The PDK used here is ASAP7 with modified .lib files: the timing, capacitance and power values were changed, while the .lef, .gds and wire RC files are unchanged. All results below are for the modified .lib, and differ from what the original PDK gives.

--- config.mk ---
export PLATFORM = asap7
export DESIGN_NAME = serial_relational_compare_flat
export DESIGN_NICKNAME = d
export VERILOG_FILES = /design/src/rtl/serial_relational_compare_pkg.sv /design/src/rtl/serial_relational_compare_if.sv /design/src/rtl/serial_relational_compare_cmp_cell.sv /design/src/rtl/serial_relational_compare.sv /design/src/flat_wrapper.sv
export SDC_FILE = /design/constraint.sdc
export NUM_CORES = 1
export LEC_CHECK = 0
export ABC_AREA = 0
export BUFFER_PORTS_ARGS = -buffer_cell BUFx2_ASAP7_75t_R
export CAP_MARGIN = 0
export CORE_ASPECT_RATIO = 1.5
export CORE_MARGIN = 1
export CORE_UTILIZATION = 32
export CORNER = TC
export CTS_BUF_LIST = BUFx16f_ASAP7_75t_R
export DETAILED_ROUTE_END_ITERATION = 8
export PLACE_DENSITY = 0.62
export SLEW_MARGIN = 10
export SYNTH_ARGS = -nofsm -noshare
export SYNTH_HDL_FRONTEND = slang
export SYNTH_HIERARCHICAL = 1
export SYNTH_MINIMUM_KEEP_SIZE = 0
export SYNTH_SLANG_ARGS = --single-unit
export TC_NLDM_LIB_FILES = /design/modified/asap7sc7p5t_AO_RVT_TT_nldm_211120.lib /design/modified/asap7sc7p5t_INVBUF_RVT_TT_nldm_220122.lib /design/modified/asap7sc7p5t_OA_RVT_TT_nldm_211120.lib /design/modified/asap7sc7p5t_SIMPLE_RVT_TT_nldm_211120.lib /design/modified/asap7sc7p5t_SEQ_RVT_TT_nldm_220123.lib
--- constraint.sdc ---
# times in ps, capacitances in fF
create_clock -name clk -period 301 [get_ports clk]
set_input_delay 45.15 -clock clk [delete_from_list [all_inputs] [get_ports clk]]
set_output_delay 45.15 -clock clk [all_outputs]
set_load 1 [all_outputs]
--- src/rtl/serial_relational_compare_pkg.sv ---
// Shared types for the bit-serial relational comparator: FSM state encoding,
// flag index enum and a helper that expands the gt/lt decision into six flags.
package serial_relational_compare_pkg;

    localparam logic [1:0] ST_IDLE  = 2'd0;
    localparam logic [1:0] ST_SHIFT = 2'd1;
    localparam logic [1:0] ST_DONE  = 2'd2;

    typedef enum logic [1:0] {
        IDLE  = ST_IDLE,
        SHIFT = ST_SHIFT,
        DONE  = ST_DONE
    } state_e;

    localparam int unsigned NUM_FLAGS = 6;

    typedef enum logic [2:0] {
        GT = 3'd0,
        LT = 3'd1,
        GE = 3'd2,
        LE = 3'd3,
        EQ = 3'd4,
        NE = 3'd5
    } flag_idx_e;

    typedef logic [NUM_FLAGS-1:0] flags_t;

    // Six relational flags derived from the two decision bits
    function automatic flags_t flags_from(input logic gt, input logic lt);
        flags_t f;
        f     = '0;
        f[GT] = gt;
        f[LT] = lt;
        f[GE] = ~lt;
        f[LE] = ~gt;
        f[EQ] = ~gt & ~lt;
        f[NE] = gt | lt;
        return f;
    endfunction

endpackage

--- src/rtl/serial_relational_compare_if.sv ---
// Serial operand/result bundle between a bit source (master) and the comparator (slave).
interface serial_relational_compare_if #(
    parameter int unsigned WIDTH = 4
);
    logic             start;
    logic             bit_valid;
    logic             a_bit;
    logic             b_bit;
    logic             busy;
    logic             done;
    logic             greater;
    logic             lease;
    logic             no_lease;
    logic             no_great;
    logic             equal;
    logic             no_equal;
    logic [WIDTH-1:0] a_word;
    logic [WIDTH-1:0] b_word;

    modport master (
        output start, bit_valid, a_bit, b_bit,
        input  busy, done, greater, lease, no_lease, no_great, equal, no_equal,
        input  a_word, b_word
    );

    modport slave (
        input  start, bit_valid, a_bit, b_bit,
        output busy, done, greater, lease, no_lease, no_great, equal, no_equal,
        output a_word, b_word
    );
endinterface

--- src/rtl/serial_relational_compare_cmp_cell.sv ---
// Decision cell: first differing bit pair (MSB first) decides gt/lt, then freezes.
// Outputs _c are the next-state decision, including the bit accepted this cycle.
module serial_cmp_cell #(
    parameter bit SIGNED = 1'b0
) (
    input  logic clk,
    input  logic rst,
    input  logic clear,
    input  logic bit_en,
    input  logic msb,
    input  logic a_bit,
    input  logic b_bit,
    output logic gt_c,
    output logic lt_c
);

    logic gt_q, gt_d;
    logic lt_q, lt_d;
    logic a_wins;

    always_comb begin
        gt_d   = gt_q;
        lt_d   = lt_q;
        // The two's-complement sign bit carries inverted weight
        a_wins = (msb && SIGNED) ? ~a_bit : a_bit;
        if (clear) begin
            gt_d = 1'b0;
            lt_d = 1'b0;
        end else if (bit_en && !gt_q && !lt_q && (a_bit ^ b_bit)) begin
            gt_d = a_wins;
            lt_d = ~a_wins;
        end
        gt_c = gt_d;
        lt_c = lt_d;
    end

    always_ff @(posedge clk) begin
        if (rst) begin
            gt_q <= 1'b0;
            lt_q <= 1'b0;
        end else begin
            gt_q <= gt_d;
            lt_q <= lt_d;
        end
    end

endmodule

--- src/rtl/serial_relational_compare.sv ---
// Bit-serial magnitude comparator: FSM, bit counter, shift registers and result flops.
module serial_relational_compare
    import serial_relational_compare_pkg::*;
#(
    parameter int unsigned WIDTH  = 4,
    parameter bit          SIGNED = 1'b0
) (
    input  logic                          clk,
    input  logic                          rst,
    serial_relational_compare_if.slave    bus
);

    localparam int unsigned CNT_W = $clog2(WIDTH + 1);

    state_e             state_q, state_d;
    logic [CNT_W-1:0]   cnt_q, cnt_d;
    logic [WIDTH-1:0]   a_sr_q, a_sr_d;
    logic [WIDTH-1:0]   b_sr_q, b_sr_d;
    logic [WIDTH-1:0]   a_word_q, a_word_d;
    logic [WIDTH-1:0]   b_word_q, b_word_d;
    flags_t             flags_q, flags_d;
    logic               busy_q, busy_d;
    logic               done_q, done_d;

    logic accept_c;
    logic last_c;
    logic msb_c;
    logic gt_c;
    logic lt_c;

    // A start always wins over a same-cycle bit
    assign accept_c = (state_q == SHIFT) && bus.bit_valid && !bus.start;
    assign last_c   = accept_c && (cnt_q == CNT_W'(WIDTH - 1));
    assign msb_c    = (cnt_q == '0);

    serial_cmp_cell #(
        .SIGNED (SIGNED)
    ) u_cell (
        .clk    (clk),
        .rst    (rst),
        .clear  (bus.start),
        .bit_en (accept_c),
        .msb    (msb_c),
        .a_bit  (bus.a_bit),
        .b_bit  (bus.b_bit),
        .gt_c   (gt_c),
        .lt_c   (lt_c)
    );

    always_comb begin
        state_d  = state_q;
        cnt_d    = cnt_q;
        a_sr_d   = a_sr_q;
        b_sr_d   = b_sr_q;
        a_word_d = a_word_q;
        b_word_d = b_word_q;
        flags_d  = flags_q;

        case (state_q)
            IDLE: begin
                if (bus.start) begin
                    state_d = SHIFT;
                    cnt_d   = '0;
                end
            end
            SHIFT: begin
                if (bus.start) begin
                    cnt_d = '0;
                end else if (accept_c) begin
                    a_sr_d = WIDTH'({a_sr_q, bus.a_bit});
                    b_sr_d = WIDTH'({b_sr_q, bus.b_bit});
                    cnt_d  = cnt_q + CNT_W'(1);
                    if (last_c) begin
                        state_d  = DONE;
                        a_word_d = a_sr_d;
                        b_word_d = b_sr_d;
                        flags_d  = flags_from(gt_c, lt_c);
                    end
                end
            end
            DONE: begin
                cnt_d   = '0;
                state_d = bus.start ? SHIFT : IDLE;
            end
            default: begin
                state_d = IDLE;
                cnt_d   = '0;
            end
        endcase

        if (bus.start) begin
            flags_d = '0;
        end

        busy_d = (state_d == SHIFT);
        done_d = (state_d == DONE);
    end

    always_ff @(posedge clk) begin
        if (rst) begin
            state_q  <= IDLE;
            cnt_q    <= '0;
            a_sr_q   <= '0;
            b_sr_q   <= '0;
            a_word_q <= '0;
            b_word_q <= '0;
            flags_q  <= '0;
            busy_q   <= 1'b0;
            done_q   <= 1'b0;
        end else begin
            state_q  <= state_d;
            cnt_q    <= cnt_d;
            a_sr_q   <= a_sr_d;
            b_sr_q   <= b_sr_d;
            a_word_q <= a_word_d;
            b_word_q <= b_word_d;
            flags_q  <= flags_d;
            busy_q   <= busy_d;
            done_q   <= done_d;
        end
    end

    assign bus.busy     = busy_q;
    assign bus.done     = done_q;
    assign bus.greater  = flags_q[GT];
    assign bus.lease    = flags_q[LT];
    assign bus.no_lease = flags_q[GE];
    assign bus.no_great = flags_q[LE];
    assign bus.equal    = flags_q[EQ];
    assign bus.no_equal = flags_q[NE];
    assign bus.a_word   = a_word_q;
    assign bus.b_word   = b_word_q;

endmodule

--- src/flat_wrapper.sv ---
// flat-port wrapper written by rule: the top's interface ports become plain ports
module serial_relational_compare_flat import serial_relational_compare_pkg::*;
#(
    parameter int unsigned WIDTH  = 4,
    parameter bit          SIGNED = 1'b0
)
  (clk, rst, bus_start, bus_bit_valid, bus_a_bit, bus_b_bit, bus_busy, bus_done, bus_greater, bus_lease, bus_no_lease, bus_no_great, bus_equal, bus_no_equal, bus_a_word, bus_b_word);
  serial_relational_compare_if #(.WIDTH(WIDTH)) bus_i ();
  input  logic clk;
  input  logic rst;
  input wire logic [$bits(bus_i.start)-1:0] bus_start;
  input wire logic [$bits(bus_i.bit_valid)-1:0] bus_bit_valid;
  input wire logic [$bits(bus_i.a_bit)-1:0] bus_a_bit;
  input wire logic [$bits(bus_i.b_bit)-1:0] bus_b_bit;
  output wire logic [$bits(bus_i.busy)-1:0] bus_busy;
  output wire logic [$bits(bus_i.done)-1:0] bus_done;
  output wire logic [$bits(bus_i.greater)-1:0] bus_greater;
  output wire logic [$bits(bus_i.lease)-1:0] bus_lease;
  output wire logic [$bits(bus_i.no_lease)-1:0] bus_no_lease;
  output wire logic [$bits(bus_i.no_great)-1:0] bus_no_great;
  output wire logic [$bits(bus_i.equal)-1:0] bus_equal;
  output wire logic [$bits(bus_i.no_equal)-1:0] bus_no_equal;
  output wire logic [$bits(bus_i.a_word)-1:0] bus_a_word;
  output wire logic [$bits(bus_i.b_word)-1:0] bus_b_word;
  assign bus_i.start = bus_start;
  assign bus_i.bit_valid = bus_bit_valid;
  assign bus_i.a_bit = bus_a_bit;
  assign bus_i.b_bit = bus_b_bit;
  assign bus_busy = bus_i.busy;
  assign bus_done = bus_i.done;
  assign bus_greater = bus_i.greater;
  assign bus_lease = bus_i.lease;
  assign bus_no_lease = bus_i.no_lease;
  assign bus_no_great = bus_i.no_great;
  assign bus_equal = bus_i.equal;
  assign bus_no_equal = bus_i.no_equal;
  assign bus_a_word = bus_i.a_word;
  assign bus_b_word = bus_i.b_word;
  serial_relational_compare #(.WIDTH(WIDTH), .SIGNED(SIGNED)) u_core (.clk(clk), .rst(rst), .bus(bus_i));
endmodule
--- asap7_excerpts/config.mk ---
# From asap7/config.mk (excerpt)
# The design's config.mk overrides what is set with ?=.
export DONT_USE_CELLS          = *x1p*_ASAP7* *xp*_ASAP7*
export DONT_USE_CELLS          += SDF* ICG*
export PLACE_DENSITY ?= 0.60
export MIN_ROUTING_LAYER       ?= M2
export MIN_CLK_ROUTING_LAYER   ?= M4
export MAX_ROUTING_LAYER       ?= M7
--- asap7_excerpts/tech.lef ---
# From asap7/lef/asap7_tech_1x_201209.lef (excerpt)
LAYER M1
  TYPE ROUTING ;
  DIRECTION VERTICAL ;
  PITCH 0.036 ;
  WIDTH 0.018 ;
END M1
LAYER M2
  TYPE ROUTING ;
  DIRECTION HORIZONTAL ;
  WIDTH 0.018 ;
  PITCH 0.045 0.036 ;
END M2
LAYER M3
  TYPE ROUTING ;
  DIRECTION VERTICAL ;
  PITCH 0.036 ;
  WIDTH 0.018 ;
END M3
LAYER M4
  TYPE ROUTING ;
  DIRECTION HORIZONTAL ;
  PITCH 0.048 ;
  WIDTH 0.024 ;
END M4
LAYER M5
  TYPE ROUTING ;
  DIRECTION VERTICAL ;
  PITCH 0.048 ;
  WIDTH 0.024 ;
END M5
LAYER M6
  TYPE ROUTING ;
  DIRECTION HORIZONTAL ;
  PITCH 0.064 ;
  WIDTH 0.032 ;
END M6
LAYER M7
  TYPE ROUTING ;
  DIRECTION VERTICAL ;
  PITCH 0.064 ;
  WIDTH 0.032 ;
  TYPE ROUTING ;
  DIRECTION VERTICAL ;
END M7
# From asap7/lef/asap7sc7p5t_28_R_1x_220121a.lef (excerpt)
SITE asap7sc7p5t
  CLASS CORE ;
  SIZE 0.054 BY 0.270 ;
END asap7sc7p5t
--- asap7_excerpts/setRC.tcl ---
# From asap7/setRC.tcl (excerpt)
# kohm/um and fF/um, for estimates until the routed wires are extracted.
set_layer_rc -layer M2 -resistance 4.62311E-02 -capacitance 1.84542E-01
set_layer_rc -layer M3 -resistance 3.63251E-02 -capacitance 1.53955E-01
set_layer_rc -layer M4 -resistance 2.03083E-02 -capacitance 1.89434E-01
set_layer_rc -layer M5 -resistance 1.93005E-02 -capacitance 1.71593E-01
set_layer_rc -layer M6 -resistance 1.18619E-02 -capacitance 1.76146E-01
set_layer_rc -layer M7 -resistance 1.25311E-02 -capacitance 1.47030E-01
set_wire_rc -signal -resistance 3.23151E-02 -capacitance 1.73323E-01
set_wire_rc -clock -resistance 5.13971E-02 -capacitance 1.44549E-01
--- asap7_excerpts/modified/cells.lib ---
/* modified .lib (not the original values) */
/* An excerpt, not the whole library; the values are the modified ones that the flow read. It holds,
   for a selection of cell families, the type with the most instances after synthesis of run 1. Some
   cells of the worst setup path after layout of run 1 are included. Some of that path's arcs have
   their delay table, with only the index points near the path's slews and loads. Further tables are
   examples, with their first few index points only. Units and nominal conditions, the same in each
   file, are given once. Everything else is left out. */
/* /design/modified/asap7sc7p5t_AO_RVT_TT_nldm_211120.lib (modified) */
library (asap7sc7p5t_AO_RVT_TT_nldm_211120) {
  delay_model : table_lookup;
  capacitive_load_unit (1,ff);
  leakage_power_unit : "1pW";
  time_unit : "1ps";
  voltage_unit : "1V";
  nom_voltage : 0.7;
  lu_table_template (delay_template_7x7_x1) {
    variable_1 : input_net_transition;
    variable_2 : total_output_net_capacitance;
  }
  cell (AO21x1_ASAP7_75t_R) {
    area : 0.08748;
    leakage_power () {
      value : 209.906;
    }
    pin (Y) {
      direction : output;
      function : "(A1 * A2) + (B)";
      timing () {
        related_pin : "A1";
        timing_sense : positive_unate;
        timing_type : combinational;
        cell_rise (delay_template_7x7_x1) {
          index_1 ("5, 10, 20");
          index_2 ("0.72, 1.44, 2.88");
          values ( \
            "11.7799, 14.092, 18.2934", \
            "12.5627, 14.8737, 19.0711", \
            "14.0005, 16.3139, 20.5199" \
          );
        }
      }
    }
    pin (A1) {
      direction : input;
      capacitance : 0.517103;
    }
    pin (A2) {
      direction : input;
      capacitance : 0.530119;
    }
    pin (B) {
      direction : input;
      capacitance : 0.530785;
    }
  }
}
/* /design/modified/asap7sc7p5t_INVBUF_RVT_TT_nldm_220122.lib (modified) */
library (asap7sc7p5t_INVBUF_RVT_TT_nldm_211120) {
  lu_table_template (delay_template_7x7_x1) {
    variable_1 : input_net_transition;
    variable_2 : total_output_net_capacitance;
  }
  power_lut_template (power_template_7x7_x1) {
    variable_1 : input_transition_time;
    variable_2 : total_output_net_capacitance;
  }
  cell (BUFx2_ASAP7_75t_R) {
    area : 0.0729;
    leakage_power () {
      value : 346.522;
    }
    pin (Y) {
      direction : output;
      function : "A";
      timing () {
        related_pin : "A";
        timing_sense : positive_unate;
        timing_type : combinational;
        cell_rise (delay_template_7x7_x1) {
          index_1 ("5, 10, 20");
          index_2 ("1.44, 2.88, 5.76");
          values ( \
            "17.6533, 21.1095, 27.3377", \
            "19.5063, 22.89, 29.2323", \
            "22.8739, 26.2805, 32.4812" \
          );
        }
      }
    }
    pin (A) {
      direction : input;
      capacitance : 0.432766;
    }
  }
  cell (INVx1_ASAP7_75t_R) {
    area : 0.04374;
    leakage_power () {
      value : 138.64;
    }
    pin (Y) {
      direction : output;
      function : "!A";
      timing () {
        related_pin : "A";
        timing_sense : negative_unate;
        timing_type : combinational;
        cell_fall (delay_template_7x7_x1) {
          index_1 ("20, 40, 80");
          index_2 ("0.72, 1.44, 2.88");
          values ( \
            "6.26578, 8.29207, 11.4091", \
            "8.22678, 11.05, 15.2416", \
            "10.7617, 14.7051, 20.5819" \
          );
        }
      }
      internal_power () {
        related_pin : "A";
        rise_power (power_template_7x7_x1) {
          index_1 ("5, 10, 20");
          index_2 ("0.72, 1.44");
          values ( \
            "0.106987, 0.109786", \
            "0.102289, 0.104929", \
            "0.100641, 0.102311" \
          );
        }
      }
    }
    pin (A) {
      direction : input;
      capacitance : 0.464946;
    }
  }
}
/* /design/modified/asap7sc7p5t_OA_RVT_TT_nldm_211120.lib (modified) */
library (asap7sc7p5t_OA_RVT_TT_nldm_211120) {
  lu_table_template (delay_template_7x7_x1) {
    variable_1 : input_net_transition;
    variable_2 : total_output_net_capacitance;
  }
  power_lut_template (power_template_7x7_x1) {
    variable_1 : input_transition_time;
    variable_2 : total_output_net_capacitance;
  }
  cell (OA211x2_ASAP7_75t_R) {
    area : 0.11664;
    leakage_power () {
      value : 232.916;
    }
    pin (Y) {
      direction : output;
      function : "(A1 * B * C) + (A2 * B * C)";
      internal_power () {
        related_pin : "C";
        when : "(!A1 * A2 * B)";
        rise_power (power_template_7x7_x1) {
          index_1 ("5, 10, 20");
          index_2 ("1.44, 2.88");
          values ( \
            "0.228064, 0.235555", \
            "0.225675, 0.233335", \
            "0.223974, 0.231046" \
          );
        }
      }
    }
    pin (A1) {
      direction : input;
      capacitance : 0.400235;
    }
    pin (A2) {
      direction : input;
      capacitance : 0.423865;
    }
    pin (B) {
      direction : input;
      capacitance : 0.322926;
    }
    pin (C) {
      direction : input;
      capacitance : 0.331652;
    }
  }
  cell (OA31x2_ASAP7_75t_R) {
    area : 0.2187;
    pin (Y) {
      direction : output;
      function : "(A1 * B1) + (A2 * B1) + (A3 * B1)";
      timing () {
        related_pin : "A3";
        timing_sense : positive_unate;
        timing_type : combinational;
        cell_rise (delay_template_7x7_x1) {
          index_1 ("5, 10, 20");
          index_2 ("1.44, 2.88");
          values ( \
            "27.3151, 31.5533", \
            "28.7956, 33.0697", \
            "32.0417, 36.2736" \
          );
        }
      }
    }
    pin (A1) {
      direction : input;
      capacitance : 0.72304;
    }
    pin (A2) {
      direction : input;
      capacitance : 0.72678;
    }
    pin (A3) {
      direction : input;
      capacitance : 0.872185;
    }
    pin (B1) {
      direction : input;
      capacitance : 0.411476;
    }
  }
}
/* /design/modified/asap7sc7p5t_SIMPLE_RVT_TT_nldm_211120.lib (modified) */
library (asap7sc7p5t_SIMPLE_RVT_TT_nldm_211120) {
  lu_table_template (delay_template_7x7_x1) {
    variable_1 : input_net_transition;
    variable_2 : total_output_net_capacitance;
  }
  cell (AND3x1_ASAP7_75t_R) {
    area : 0.08748;
    leakage_power () {
      value : 161.216;
    }
    pin (Y) {
      direction : output;
      function : "(A * B * C)";
      timing () {
        related_pin : "A";
        timing_sense : positive_unate;
        timing_type : combinational;
        cell_rise (delay_template_7x7_x1) {
          index_1 ("5, 10, 20");
          index_2 ("0.72, 1.44, 2.88");
          values ( \
            "14.4561, 16.9525, 21.2218", \
            "15.3113, 17.8389, 22.0592", \
            "17.203, 19.6579, 23.9197" \
          );
        }
      }
    }
    pin (A) {
      direction : input;
      capacitance : 0.583857;
    }
    pin (B) {
      direction : input;
      capacitance : 0.547485;
    }
    pin (C) {
      direction : input;
      capacitance : 0.546767;
    }
  }
  cell (NAND2x1_ASAP7_75t_R) {
    area : 0.08748;
    leakage_power () {
      value : 210.754;
    }
    pin (Y) {
      direction : output;
      function : "(!A) + (!B)";
      timing () {
        related_pin : "B";
        timing_sense : negative_unate;
        timing_type : combinational;
        cell_rise (delay_template_7x7_x1) {
          index_1 ("10, 20");
          index_2 ("0.72, 1.44");
          values ( \
            "6.19882, 8.03285", \
            "8.11812, 10.2357" \
          );
        }
      }
    }
    pin (A) {
      direction : input;
      capacitance : 0.990183;
    }
    pin (B) {
      direction : input;
      capacitance : 0.990331;
    }
  }
  cell (NOR2x2_ASAP7_75t_R) {
    area : 0.1458;
    leakage_power () {
      value : 267.525;
    }
    pin (Y) {
      direction : output;
      function : "(!A * !B)";
      timing () {
        related_pin : "B";
        timing_sense : negative_unate;
        timing_type : combinational;
        cell_fall (delay_template_7x7_x1) {
          index_1 ("10, 20, 40");
          index_2 ("1.44, 2.88");
          values ( \
            "9.44929, 11.9785", \
            "12.1579, 15.3933", \
            "15.8806, 20.3337" \
          );
        }
      }
    }
    pin (A) {
      direction : input;
      capacitance : 1.37086;
    }
    pin (B) {
      direction : input;
      capacitance : 1.45609;
    }
  }
  cell (OR3x1_ASAP7_75t_R) {
    area : 0.08748;
    leakage_power () {
      value : 145.216;
    }
    pin (Y) {
      direction : output;
      function : "(A) + (B) + (C)";
    }
    pin (A) {
      direction : input;
      capacitance : 0.437717;
    }
    pin (B) {
      direction : input;
      capacitance : 0.409266;
    }
    pin (C) {
      direction : input;
      capacitance : 0.409478;
    }
  }
  cell (OR4x1_ASAP7_75t_R) {
    area : 0.10206;
    pin (Y) {
      direction : output;
      function : "(A) + (B) + (C) + (D)";
      timing () {
        related_pin : "A";
        timing_sense : positive_unate;
        timing_type : combinational;
        cell_rise (delay_template_7x7_x1) {
          index_1 ("5, 10");
          index_2 ("5.76, 11.52");
          values ( \
            "19.272, 32.2073", \
            "20.2312, 33.1732" \
          );
        }
      }
    }
    pin (A) {
      direction : input;
      capacitance : 0.441169;
    }
    pin (B) {
      direction : input;
      capacitance : 0.408373;
    }
    pin (C) {
      direction : input;
      capacitance : 0.405355;
    }
    pin (D) {
      direction : input;
      capacitance : 0.419752;
    }
  }
  cell (XNOR2x2_ASAP7_75t_R) {
    area : 0.16038;
    leakage_power () {
      value : 395.017;
    }
    pin (Y) {
      direction : output;
      function : "(A * B) + (!A * !B)";
      timing () {
        related_pin : "A";
        timing_sense : positive_unate;
        timing_type : combinational;
        when : "B";
        cell_rise (delay_template_7x7_x1) {
          index_1 ("5, 10");
          index_2 ("1.44, 2.88");
          values ( \
            "13.6299, 15.9301", \
            "14.3485, 16.6485" \
          );
        }
      }
    }
    pin (A) {
      direction : input;
      capacitance : 0.894843;
    }
    pin (B) {
      direction : input;
      capacitance : 0.86512;
    }
  }
}
/* /design/modified/asap7sc7p5t_SEQ_RVT_TT_nldm_220123.lib (modified) */
library (asap7sc7p5t_SEQ_RVT_TT_nldm_220123) {
  lu_table_template (delay_template_7x7) {
    variable_1 : input_net_transition;
    variable_2 : total_output_net_capacitance;
  }
  power_lut_template (passive_power_template_7x1) {
    variable_1 : input_transition_time;
  }
  cell (DFFHQNx1_ASAP7_75t_R) {
    area : 0.2916;
    leakage_power () {
      value : 562.856;
    }
    pin (QN) {
      direction : output;
      function : "IQN";
      timing () {
        related_pin : "CLK";
        timing_sense : non_unate;
        timing_type : rising_edge;
        cell_fall (delay_template_7x7) {
          index_1 ("5, 10, 20");
          index_2 ("1.44, 2.88, 5.76, 11.52");
          values ( \
            "31.39, 36.5458, 44.2501, 57.0417", \
            "32.4672, 37.6235, 45.3281, 58.1165", \
            "34.4964, 39.6517, 47.3581, 60.151" \
          );
        }
      }
    }
    pin (CLK) {
      direction : input;
      capacitance : 0.488978;
      internal_power () {
        when : "(!D * !QN)";
        fall_power (passive_power_template_7x1) {
          index_1 ("5, 10, 20");
          values ( \
            "0.84354, 0.838495, 0.829824" \
          );
        }
      }
    }
    pin (D) {
      direction : input;
      capacitance : 0.575587;
    }
    ff (IQN,IQNN) {
      clocked_on : "CLK";
      next_state : "!D";
    }
  }
}
The following results are with the modified .lib, not the original.
**The excerpt's cells in the synthesized netlist of run 1**

Instances and area:

| cell | number | area (um2) |
|---|---|---|
| INVx1 | 29 | 1.268 |
| DFFHQNx1 | 27 | 7.873 |
| OA211x2 | 15 | 1.750 |
| BUFx2 | 12 | 0.875 |
| AND3x1 | 7 | 0.612 |
| AO21x1 | 7 | 0.612 |
| NAND2x1 | 7 | 0.612 |
| OR3x1 | 5 | 0.437 |
| NOR2x2 | 4 | 0.583 |
| OR4x1 | 3 | 0.306 |
| OA31x2 | 2 | 0.437 |
| XNOR2x2 | 1 | 0.160 |
| other types (12) | 27 | 2.843 |
| total | 146 | 18.371 |

**Cell delays on the worst setup path of the routed design of run 1**

Loads are pin plus wire capacitance. Wire resistance can move a delay away from a plain table lookup.

- Path type: register to register
- Launch clock arrival: 37.2 ps

Arc by arc:

| cell | arc | edges | input wire delay (ps) | input slew (ps) | load capacitance (fF) | cell delay (ps) | arrival at the output (ps) |
|---|---|---|---|---|---|---|---|
| DFFHQNx1 | CLK->QN | rise->fall | 0.0 | 12.1 | 4.30 | 41.5 | 78.7 |
| INVx3 | A->Y | fall->rise | 0.6 | 28.9 | 1.14 | 6.5 | 85.9 |
| OR4x1 | A->Y | rise->rise | 0.1 | 6.9 | 6.39 | 20.8 | 106.7 |
| INVx1 | A->Y | rise->fall | 0.3 | 35.2 | 2.85 | 14.2 | 121.2 |
| NAND2x1 | B->Y | fall->rise | 0.1 | 16.8 | 1.01 | 8.3 | 129.6 |
| OA31x2 | A3->Y | rise->rise | 0.1 | 10.3 | 2.85 | 33.0 | 162.7 |
| NOR2x2 | B->Y | rise->fall | 0.2 | 21.4 | 1.15 | 11.7 | 174.6 |
| OR4x1 | B->Y | fall->fall | 0.1 | 14.6 | 1.61 | 23.5 | 198.1 |
| OA211x2 | C->Y | fall->fall | 0.1 | 11.8 | 0.75 | 40.7 | 238.9 |

- Arrival time: 238.9 ps
- Required time: 334.7 ps
- Setup slack: 95.8 ps

The following results are with the modified .lib, not the original.
==> results of run 1 <==
[critical path, cell delays in order (launching register included)]
cell and delay (ps):
DFFHQNx1 42, INVx3 6, OR4x1 21, INVx1 14
NAND2x1 8, OA31x2 33, NOR2x2 12, OR4x1 23
OA211x2 41
[cell type report]
class	count	share of cell area (%)
clock buffers	3	4.564
repair buffers	22	7.676
clock inverters	1	0.3458
flip-flops and latches	27	37.34
multi-input cells	67	34.58
well taps	66	9.129
inverters	30	6.362
[where the power goes]
group	internal (mW)	switching, mW
sequential	0.162	0.00119
clock	0.106	0.0367
combinational	0.00672	0.00714
[per-layer routing]
metal / global-route usage [%] / vias to the layer above / routed length [um]
M1: - / 467 / -
M2: 8.087 / 612 / 113
M3: 9.944 / 46 / 164
M4: 1.035 / 15 / 13
M5: 2.453 / 0 / 16
M6: 0 / 0 / 0
M7: 0 / - / 0
[path summary, 6_finish.rpt]
check,startpoint,endpoint,slack [ps],cells after the start
max,u_core/bus.done,u_core/flags_q[5],96,8
min,rst,u_core/flags_q[4],34,3
max reg2reg,u_core/bus.done,u_core/flags_q[5],96,8
min reg2reg,u_core/flags_q[2],u_core/flags_q[2],35,1
[registers in the layout, summed over array words and instances, names as in the netlist]
signal / count
u_core/flags_q: 6
u_core/bus.a_word: 4
u_core/bus.b_word: 4
u_core/a_sr_q: 3
u_core/b_sr_q: 3
u_core/cnt_q: 3
u_core/bus.busy: 1
u_core/bus.done: 1
u_core/u_cell/gt_q: 1
u_core/u_cell/lt_q: 1
[through the flow]
step,util [%],total power [mW],hold slack (ps)
after global routing,38.78,0.3243,34.24
after CTS,38.78,0.3212,33.08
final,38.78,0.3199,33.74
after global placement,36.87,0.1806,35.20
after floorplan,-,0.1800,33.72
after detailed placement,36.87,0.1809,34.89
==> key figures, run 1 <==
Detailed routing
  • Final WL: 308 um
  • Total number of vias: 1140
  • Via density: 5.278
  • Detail Route Antenna Nets: 0
  • Wire length per cell: 1.426 um
  • Pre-antenna DRT Iters: 2
  • Initial drt markers: 31
  • Remaining DRCs: 0

Logic synthesis
  • Syn Nets: 151
  • Yosys warns: 34
  • Syn_area_per_cell: 0.1261 um2
  • Syn Std Cell Area: 18.28 um2
  • Cells after Synth: 145

Layout
  • Diodes inserted: 0
  • Area growth from synthesis to layout: 15.31%
  • Footprint of the multi-input gates: 7.290 um2
  • FF+latch area: 7.873 um2
  • Final #Nets: 157
  • Share of layout cells above drive strength 1: 39.33%
  • Design Area, Final: 21.08 um2
  • Most frequent cells in the layout: 29 x INVx1, 27 x DFFHQNx1, 21 x BUFx2
  • Commonest non-fill, non-tap cell in the layout: INVx1
  • # fillers: 277
  • Fin cells: 216

STA
  • Slew Limit Fails: 0
  • Worst-margin pin slew: 63.66 ps
  • Worst Clk Skew: 1.402 ps
  • Worst slew margin: 80.11%
  • Post-route setup slack: 95.76 ps
  • Period minus WS final: 205.2 ps
  • Final hold vios: 0
  • Final Setup Violations: 0
  • RSZ-0062 raised after global routing: false
  • Final period utilization: 68.18%
  • Max Freq: 4872 MHz
  • Sum Neg Setup Slack: 0 ps

Clock network
  • Post-CTS sizing: 0
  • TritonCTS Sinks: 27
  • Worst-path clk slew: 12 ps
  • Clock Latency Late Sink: 37 ps
  • Htree depth: 1
  • Cts hold-fix bufs: 0
  • Root buffer cell: BUFx16f
  • Clk buf depth: 2
  • CTS tree: built
  • CTS buffer count: 3
  • Setup Fix Bufs, Post-CTS: 0

Global route
  • Largest net degree at the start of global routing: 20
  • Total GRT Usage: 4.429%
  • Vias in the first global route: 1206
  • First-pass GRT wire length: 514 um
  • Total gr overflow: 0

Floorplan
  • # IOs: 22
  • Die Ht: 11.26 um
  • Row count: 33
  • Die span in x: 8.171 um
  • DIE AREA: 91.98 um2
  • Core area: 54.37 um2
  • Initial Utilization: 33.63%

Worst setup path
  • Largest fanout on the critical path: 11
  • Crit. End Element: flop
  • Worst EP required: 335 ps
  • Crit Path Class: flop to flop
  • Worst setup SP type: flop
  • Arrival @ worst endpoint: 239 ps

Place
  • Dpl cell area: 20.05 um2
  • Port buffer count: 21
  • Post-DP HPWL: 238.5 um
  • Dpl ws: 68.73 ps
  • GP Congestion: 0.4806
  • Placed insts: 212

Power
  • Lkg Pwr: 41.62 nW
  • PD cells: 15180 nW/um2
  • Worst vdd ir: 0.004362 V

Run status
  • Outcome: finished clean

Run
  • Maxcap violations: 0

Min path
  • Hold Crit Class: primary input to flop
(Power assumes the default switching activity.)
==> inputs of run 2 (changes only) <==
--- a/config.mk
+++ b/config.mk
@@ -5,7 +5,7 @@
 export SDC_FILE = /design/constraint.sdc
 export NUM_CORES = 1
 export LEC_CHECK = 0
-export ABC_AREA = 0
+export ABC_AREA = 1
 export BUFFER_PORTS_ARGS = -buffer_cell BUFx2_ASAP7_75t_R
 export CAP_MARGIN = 0
 export CORE_ASPECT_RATIO = 1.5
@@ -14,7 +14,7 @@
 export CORNER = TC
 export CTS_BUF_LIST = BUFx16f_ASAP7_75t_R
 export DETAILED_ROUTE_END_ITERATION = 8
-export PLACE_DENSITY = 0.62
+export PLACE_DENSITY = 0.61
 export SLEW_MARGIN = 10
 export SYNTH_ARGS = -nofsm -noshare
 export SYNTH_HDL_FRONTEND = slang
==> constraint.sdc (replaced) <==
# times in ps, capacitances in fF
create_clock -name clk -period 200 [get_ports clk]
set_input_delay 30 -clock clk [delete_from_list [all_inputs] [get_ports clk]]
set_output_delay 30 -clock clk [all_outputs]
set_load 1 [all_outputs]
The following results are with the modified .lib, not the original.
==> run 2 against run 1 <==
  * Wire length up 2.9%
  * First-iteration DRC count down 3.2%
  * Sequential share of layout area down 6.2 points
  * Setup slack worse by 55 ps
  * Sequential power up 50%
  * Worst hold slack worse by 12 ps
  * Via count up 11%
  * Cell count up 21%
  * Die area up 11%
  * Register-to-register slack worse by 55 ps
  * Critical path type unchanged
  * Largest cell class is now multi-input gates
  * Largest power group unchanged
==> key figures, run 2 <==
Detailed routing
  • Total number of vias: 1266
  • Pre-antenna DRT Iters: 2
  • Wire length per cell: 1.210 um
  • Detail Route Antenna Nets: 0
  • Initial drt markers: 30
  • Final WL: 317 um
  • Via density: 4.832
  • Remaining DRCs: 0

Floorplan
  • # IOs: 22
  • Core area: 63.51 um2
  • Row count: 36
  • DIE AREA: 102.4 um2
  • Initial Utilization: 32.97%
  • Die span in x: 8.604 um
  • Die Ht: 11.91 um

Logic synthesis
  • Yosys warns: 34
  • Syn_area_per_cell: 0.1261 um2
  • Syn Std Cell Area: 20.94 um2
  • Syn Nets: 172
  • Cells after Synth: 166

Clock network
  • Worst-path clk slew: 12 ps
  • Htree depth: 1
  • TritonCTS Sinks: 27
  • CTS buffer count: 3
  • Post-CTS sizing: 0
  • Setup Fix Bufs, Post-CTS: 0
  • Clk buf depth: 2
  • CTS tree: built
  • Root buffer cell: BUFx16f
  • Cts hold-fix bufs: 0
  • Clock Latency Late Sink: 38 ps

Global route
  • Largest net degree at the start of global routing: 16
  • Total gr overflow: 0
  • Total GRT Usage: 4.286%
  • Vias in the first global route: 1270
  • First-pass GRT wire length: 545 um

STA
  • Worst hold slack: 21.65 ps
  • Final Setup Violations: 0
  • Worst slew margin: 77.83%
  • Final hold vios: 0
  • Max Freq: 6284 MHz
  • Slew Limit Fails: 0
  • Worst-margin pin slew: 70.95 ps
  • Sum Neg Setup Slack: 0 ps
  • RSZ-0062 raised after global routing: false
  • Worst Clk Skew: 1.478 ps
  • Final period utilization: 79.57%
  • Period minus WS final: 159.1 ps

Worst setup path
  • Worst setup SP type: flop
  • Crit Path Class: flop to flop
  • Crit. End Element: flop
  • Worst EP required: 230 ps
  • Largest fanout on the critical path: 9
  • Arrival @ worst endpoint: 190 ps

Layout
  • Max FFs per register: 6
  • Most frequent cells in the layout: 33 x NAND2x1, 28 x INVx1, 27 x DFFHQNx1
  • Share of layout cells above drive strength 1: 25.26%
  • # fillers: 362
  • Area growth from synthesis to layout: 20.68%
  • Diodes inserted: 0
  • Top reg by flops: u_core/flags_q
  • Final core utilization: 39.78%
  • Commonest non-fill, non-tap cell in the layout: NAND2x1
  • Final #Nets: 197

Run
  • Maxcap violations: 0

Power
  • Lkg Pwr: 48.80 nW
  • Switching pwr: 0.07475 mW
  • Switching Fraction: 15.34%
  • Int Power: 0.4126 mW
  • Clock share of power: 43.9%
  • Total power draw: 0.4874 mW
  • Part of the power in registers: 50.0%
  • PD cells: 19290 nW/um2
  • Logic pwr share: 6.0%
  • Worst vdd ir: 0.006311 V

Run status
  • Outcome: finished clean

Place
  • Post-DP HPWL: 238.7 um
  • Port buffer count: 21
  • GP Congestion: 0.5012

Min path
  • Hold Crit Class: primary input to flop
-- run 2: critical path: stages, from the launching register on --
cell and delay (ps):
DFFHQNx1 40, NAND2x2 17, NOR2x2 21, NAND2x1 10, INVx1 7, NAND2x2 8, AOI21x1 8, INVx1 10
NAND2x1 8, INVx1 7, NAND3x1 7, AOI21x1 8
-- run 2: final timing paths --
path | startpoint | endpoint | slack, ps | cells after the start
worst min-delay path | bus_a_bit | u_core/bus.a_word[0] | 22 | 3
worst max register to register | u_core/bus.done | u_core/flags_q[4] | 41 | 11
worst min register to register | u_core/bus.busy | u_core/bus.busy | 38 | 2
worst max-delay path | u_core/bus.done | u_core/flags_q[4] | 41 | 11
-- run 2: routing by layer --
metal  vias to the layer above  track usage, %  wire length (um)
M1                         554               -                 -
M2                         664           8.107               129
M3                          35           8.765               155
M4                          13           1.184                13
M5                           0           2.977                19
M6                           0               0                 0
M7                           -               0                 0
-- run 2: layout make-up --
cell class | instances | area (um2) | area share [%]
inverter | 42 | 2.085 | 8.252
clock buffer | 3 | 0.9623 | 3.808
clock inverter | 1 | 0.04374 | 0.1731
tap | 72 | 2.100 | 8.309
sequential | 27 | 7.873 | 31.16
multi-input combinational | 93 | 10.41 | 41.20
timing repair buffer | 24 | 1.793 | 7.098
-- run 2: metrics by stage --
stage	std cells	setup slack (ps)	instance area [um2]
2_1_floorplan	166	2.612	20.94
3_3_place_gp	258	29.35	24.26
3_5_place_dp	258	27.17	24.26
4_1_cts	262	41.91	25.27
5_1_grt	262	33.40	25.27
6_report	262	40.86	25.27
-- run 2: power by group through the flow --
stage	clock network (mW)	logic (mW)	registers (mW)
floorplan	0	0.0223	0.250
global placement	0	0.0297	0.250
detailed placement	0	0.0297	0.250
CTS	0.217	0.0298	0.244
global route	0.224	0.0310	0.243
finish	0.214	0.0295	0.244
==> inputs of run 3 (changes only) <==
--- a/config.mk
+++ b/config.mk
@@ -14,7 +14,7 @@
 export CORNER = TC
 export CTS_BUF_LIST = BUFx16f_ASAP7_75t_R
 export DETAILED_ROUTE_END_ITERATION = 8
-export PLACE_DENSITY = 0.61
+export PLACE_DENSITY = 0.63
 export SLEW_MARGIN = 10
 export SYNTH_ARGS = -nofsm -noshare
 export SYNTH_HDL_FRONTEND = slang
==> constraint.sdc (replaced) <==
# times in ps, capacitances in fF
create_clock -name clk -period 140 [get_ports clk]
set_input_delay 21 -clock clk [delete_from_list [all_inputs] [get_ports clk]]
set_output_delay 21 -clock clk [all_outputs]
set_load 1 [all_outputs]
The following results are with the modified .lib, not the original.
==> run 3 against run 2 <==
  * Fmax is 15% higher
  * Setup slack got worse by 40 ps
  * Register-to-register slack worse by 40 ps
  * Sequential power grew 43%
  * Critical path depth increased by 1
  * First-iteration DRC count shrank 63%
  * Sequential cell count stayed put
  * Global-route usage rose by 0.078 points
  * Utilization grew 4.8 points
  * Clock skew rose by 1.2 ps
  * Critical path type unchanged
  * Cell count grew 8.4%
==> key figures, run 3 (synthesis results as in run 2) <==
STA
  • Final Setup Violations: 0
  • Worst Clk Skew: 2.725 ps
  • Worst slew margin: 81.26%
  • Worst hold slack: 14.03 ps
  • Final hold vios: 0
  • Sum Neg Setup Slack: 0 ps
  • Max Freq: 7211 MHz
  • Period minus WS final: 138.7 ps
  • Worst-margin pin slew: 59.96 ps
  • RSZ-0062 raised after global routing: true
  • Final period utilization: 99.05%
  • Slew Limit Fails: 0

Floorplan
  • Die Ht: 11.91 um
  • Core area: 63.51 um2
  • DIE AREA: 102.4 um2
  • # IOs: 22
  • Row count: 36
  • Die span in x: 8.604 um
  • Initial Utilization: 32.97%

Worst setup path
  • Worst setup SP type: flop
  • Crit Path Class: flop to flop
  • Largest fanout on the critical path: 5
  • Arrival @ worst endpoint: 169 ps
  • Crit. End Element: flop
  • Worst EP required: 170 ps
  • Reg2reg setup slack: 1 ps

Clock network
  • Htree depth: 1
  • Worst-path clk slew: 13 ps
  • CTS tree: built
  • CTS buffer count: 3
  • TritonCTS Sinks: 27
  • Clock Latency Late Sink: 38 ps
  • Clk buf depth: 2
  • Cts hold-fix bufs: 0
  • Root buffer cell: BUFx16f

Global route
  • Vias in the first global route: 1411
  • Total GRT Usage: 4.364%
  • First-pass GRT wire length: 585 um
  • Largest net degree at the start of global routing: 15
  • Total gr overflow: 0

Run status
  • Outcome: finished clean

Place
  • Port buffer count: 21
  • Post-DP HPWL: 270.1 um
  • Placed insts: 277
  • GP Congestion: 0.4943

Layout
  • Commonest non-fill, non-tap cell in the layout: DFFHQNx1
  • Fin cells: 284
  • Top reg by flops: u_core/flags_q
  • Final core utilization: 44.54%
  • Diodes inserted: 0
  • Most frequent cells in the layout: 27 x DFFHQNx1, 24 x NAND2x1, 23 x INVx1
  • Max FFs per register: 6
  • Area growth from synthesis to layout: 35.10%
  • Share of layout cells above drive strength 1: 39.62%
  • Final #Nets: 219

Detailed routing
  • Via density: 4.711
  • WL M4: 12 um
  • Total number of vias: 1338
  • M2 wire length: 134 um
  • Pre-antenna DRT Iters: 2
  • Wire length on M3: 170 um
  • Remaining DRCs: 0
  • Wire length per cell: 1.173 um
  • Final WL: 333 um
  • Initial drt markers: 11
  • Detail Route Antenna Nets: 0

Power
  • Worst vdd ir: 0.007944 V
  • Lkg Pwr: 65.20 nW
  • PD cells: 25040 nW/um2

Min path
  • Hold Crit Class: primary input to flop

Run
  • Maxcap violations: 0
-- run 3: cell types whose count changed in the layout (fill, tap and decap cells not counted), sizes merged --
cell / delta
BUF: +22
-- run 3: where the power goes --
group	leakage (nW)	switching (mW)	internal [mW]
combinational	46.7	0.0276	0.0278
clock	3.97	0.0777	0.227
sequential	14.5	0.00233	0.345
-- run 3: stage by stage --
step	cell area (um2)	setup slack, ps	total power [mW]
2_1_floorplan	21.45	-49.28	0.3888
3_3_place_gp	26.73	-4.648	0.4092
3_5_place_dp	26.73	-5.675	0.4095
4_1_cts	28.12	-0.5423	0.7130
5_1_grt	28.29	-5.859	0.7215
6_report	28.29	1.324	0.7081
-- run 3: final cells by class --
type                    instances  area, um2
inverters                      42      2.158
clock buffers                   3     0.9623
flip-flops and latches         27      7.873
clock inverters                 1    0.04374
well taps                      72      2.100
multi-input cells              93      10.94
repair buffers                 46      4.214
fillers                       338      35.23
-- run 3: repair_timing --
item,4_1_cts,5_1_grt
setup buffers,3,0
pin swaps,6,3
resized for setup,1,5
endpoints found under the setup margin,2,6
-- run 3: routing by layer --
layer  global-route usage, %  vias up  share of wire, %
M4                     1.105       14               3.6
M3                     9.451       35                51
M1                         -      598                 -
M6                         0        0                 0
M5                     1.999        0               4.8
M2                     8.613      691                40
M7                         0        -                 0
-- run 3: path summary, 6_finish.rpt --
| kind | start | end | cells past startpoint |
|---|---|---|---|
| hold reg to reg | u_core/bus.b_word[3] | u_core/bus.b_word[3] | 3 |
| setup reg to reg | u_core/bus.busy | u_core/flags_q[4] | 12 |
| hold / removal | bus_a_bit | u_core/bus.a_word[0] | 3 |
| setup / recovery | u_core/bus.busy | u_core/flags_q[4] | 12 |
-- run 3: worst max-delay path, stage by stage (launching register included) --
cell and delay, ps:
DFFHQNx1 37, INVx4 6, NAND2x2 6, NOR2x2 17, NAND2x1 11, INVx2 5, NAND2x2 6, AOI21x1 9
INVx2 8, NAND2x2 6, INVx2 4, NAND3x1 5, AOI21x1 7
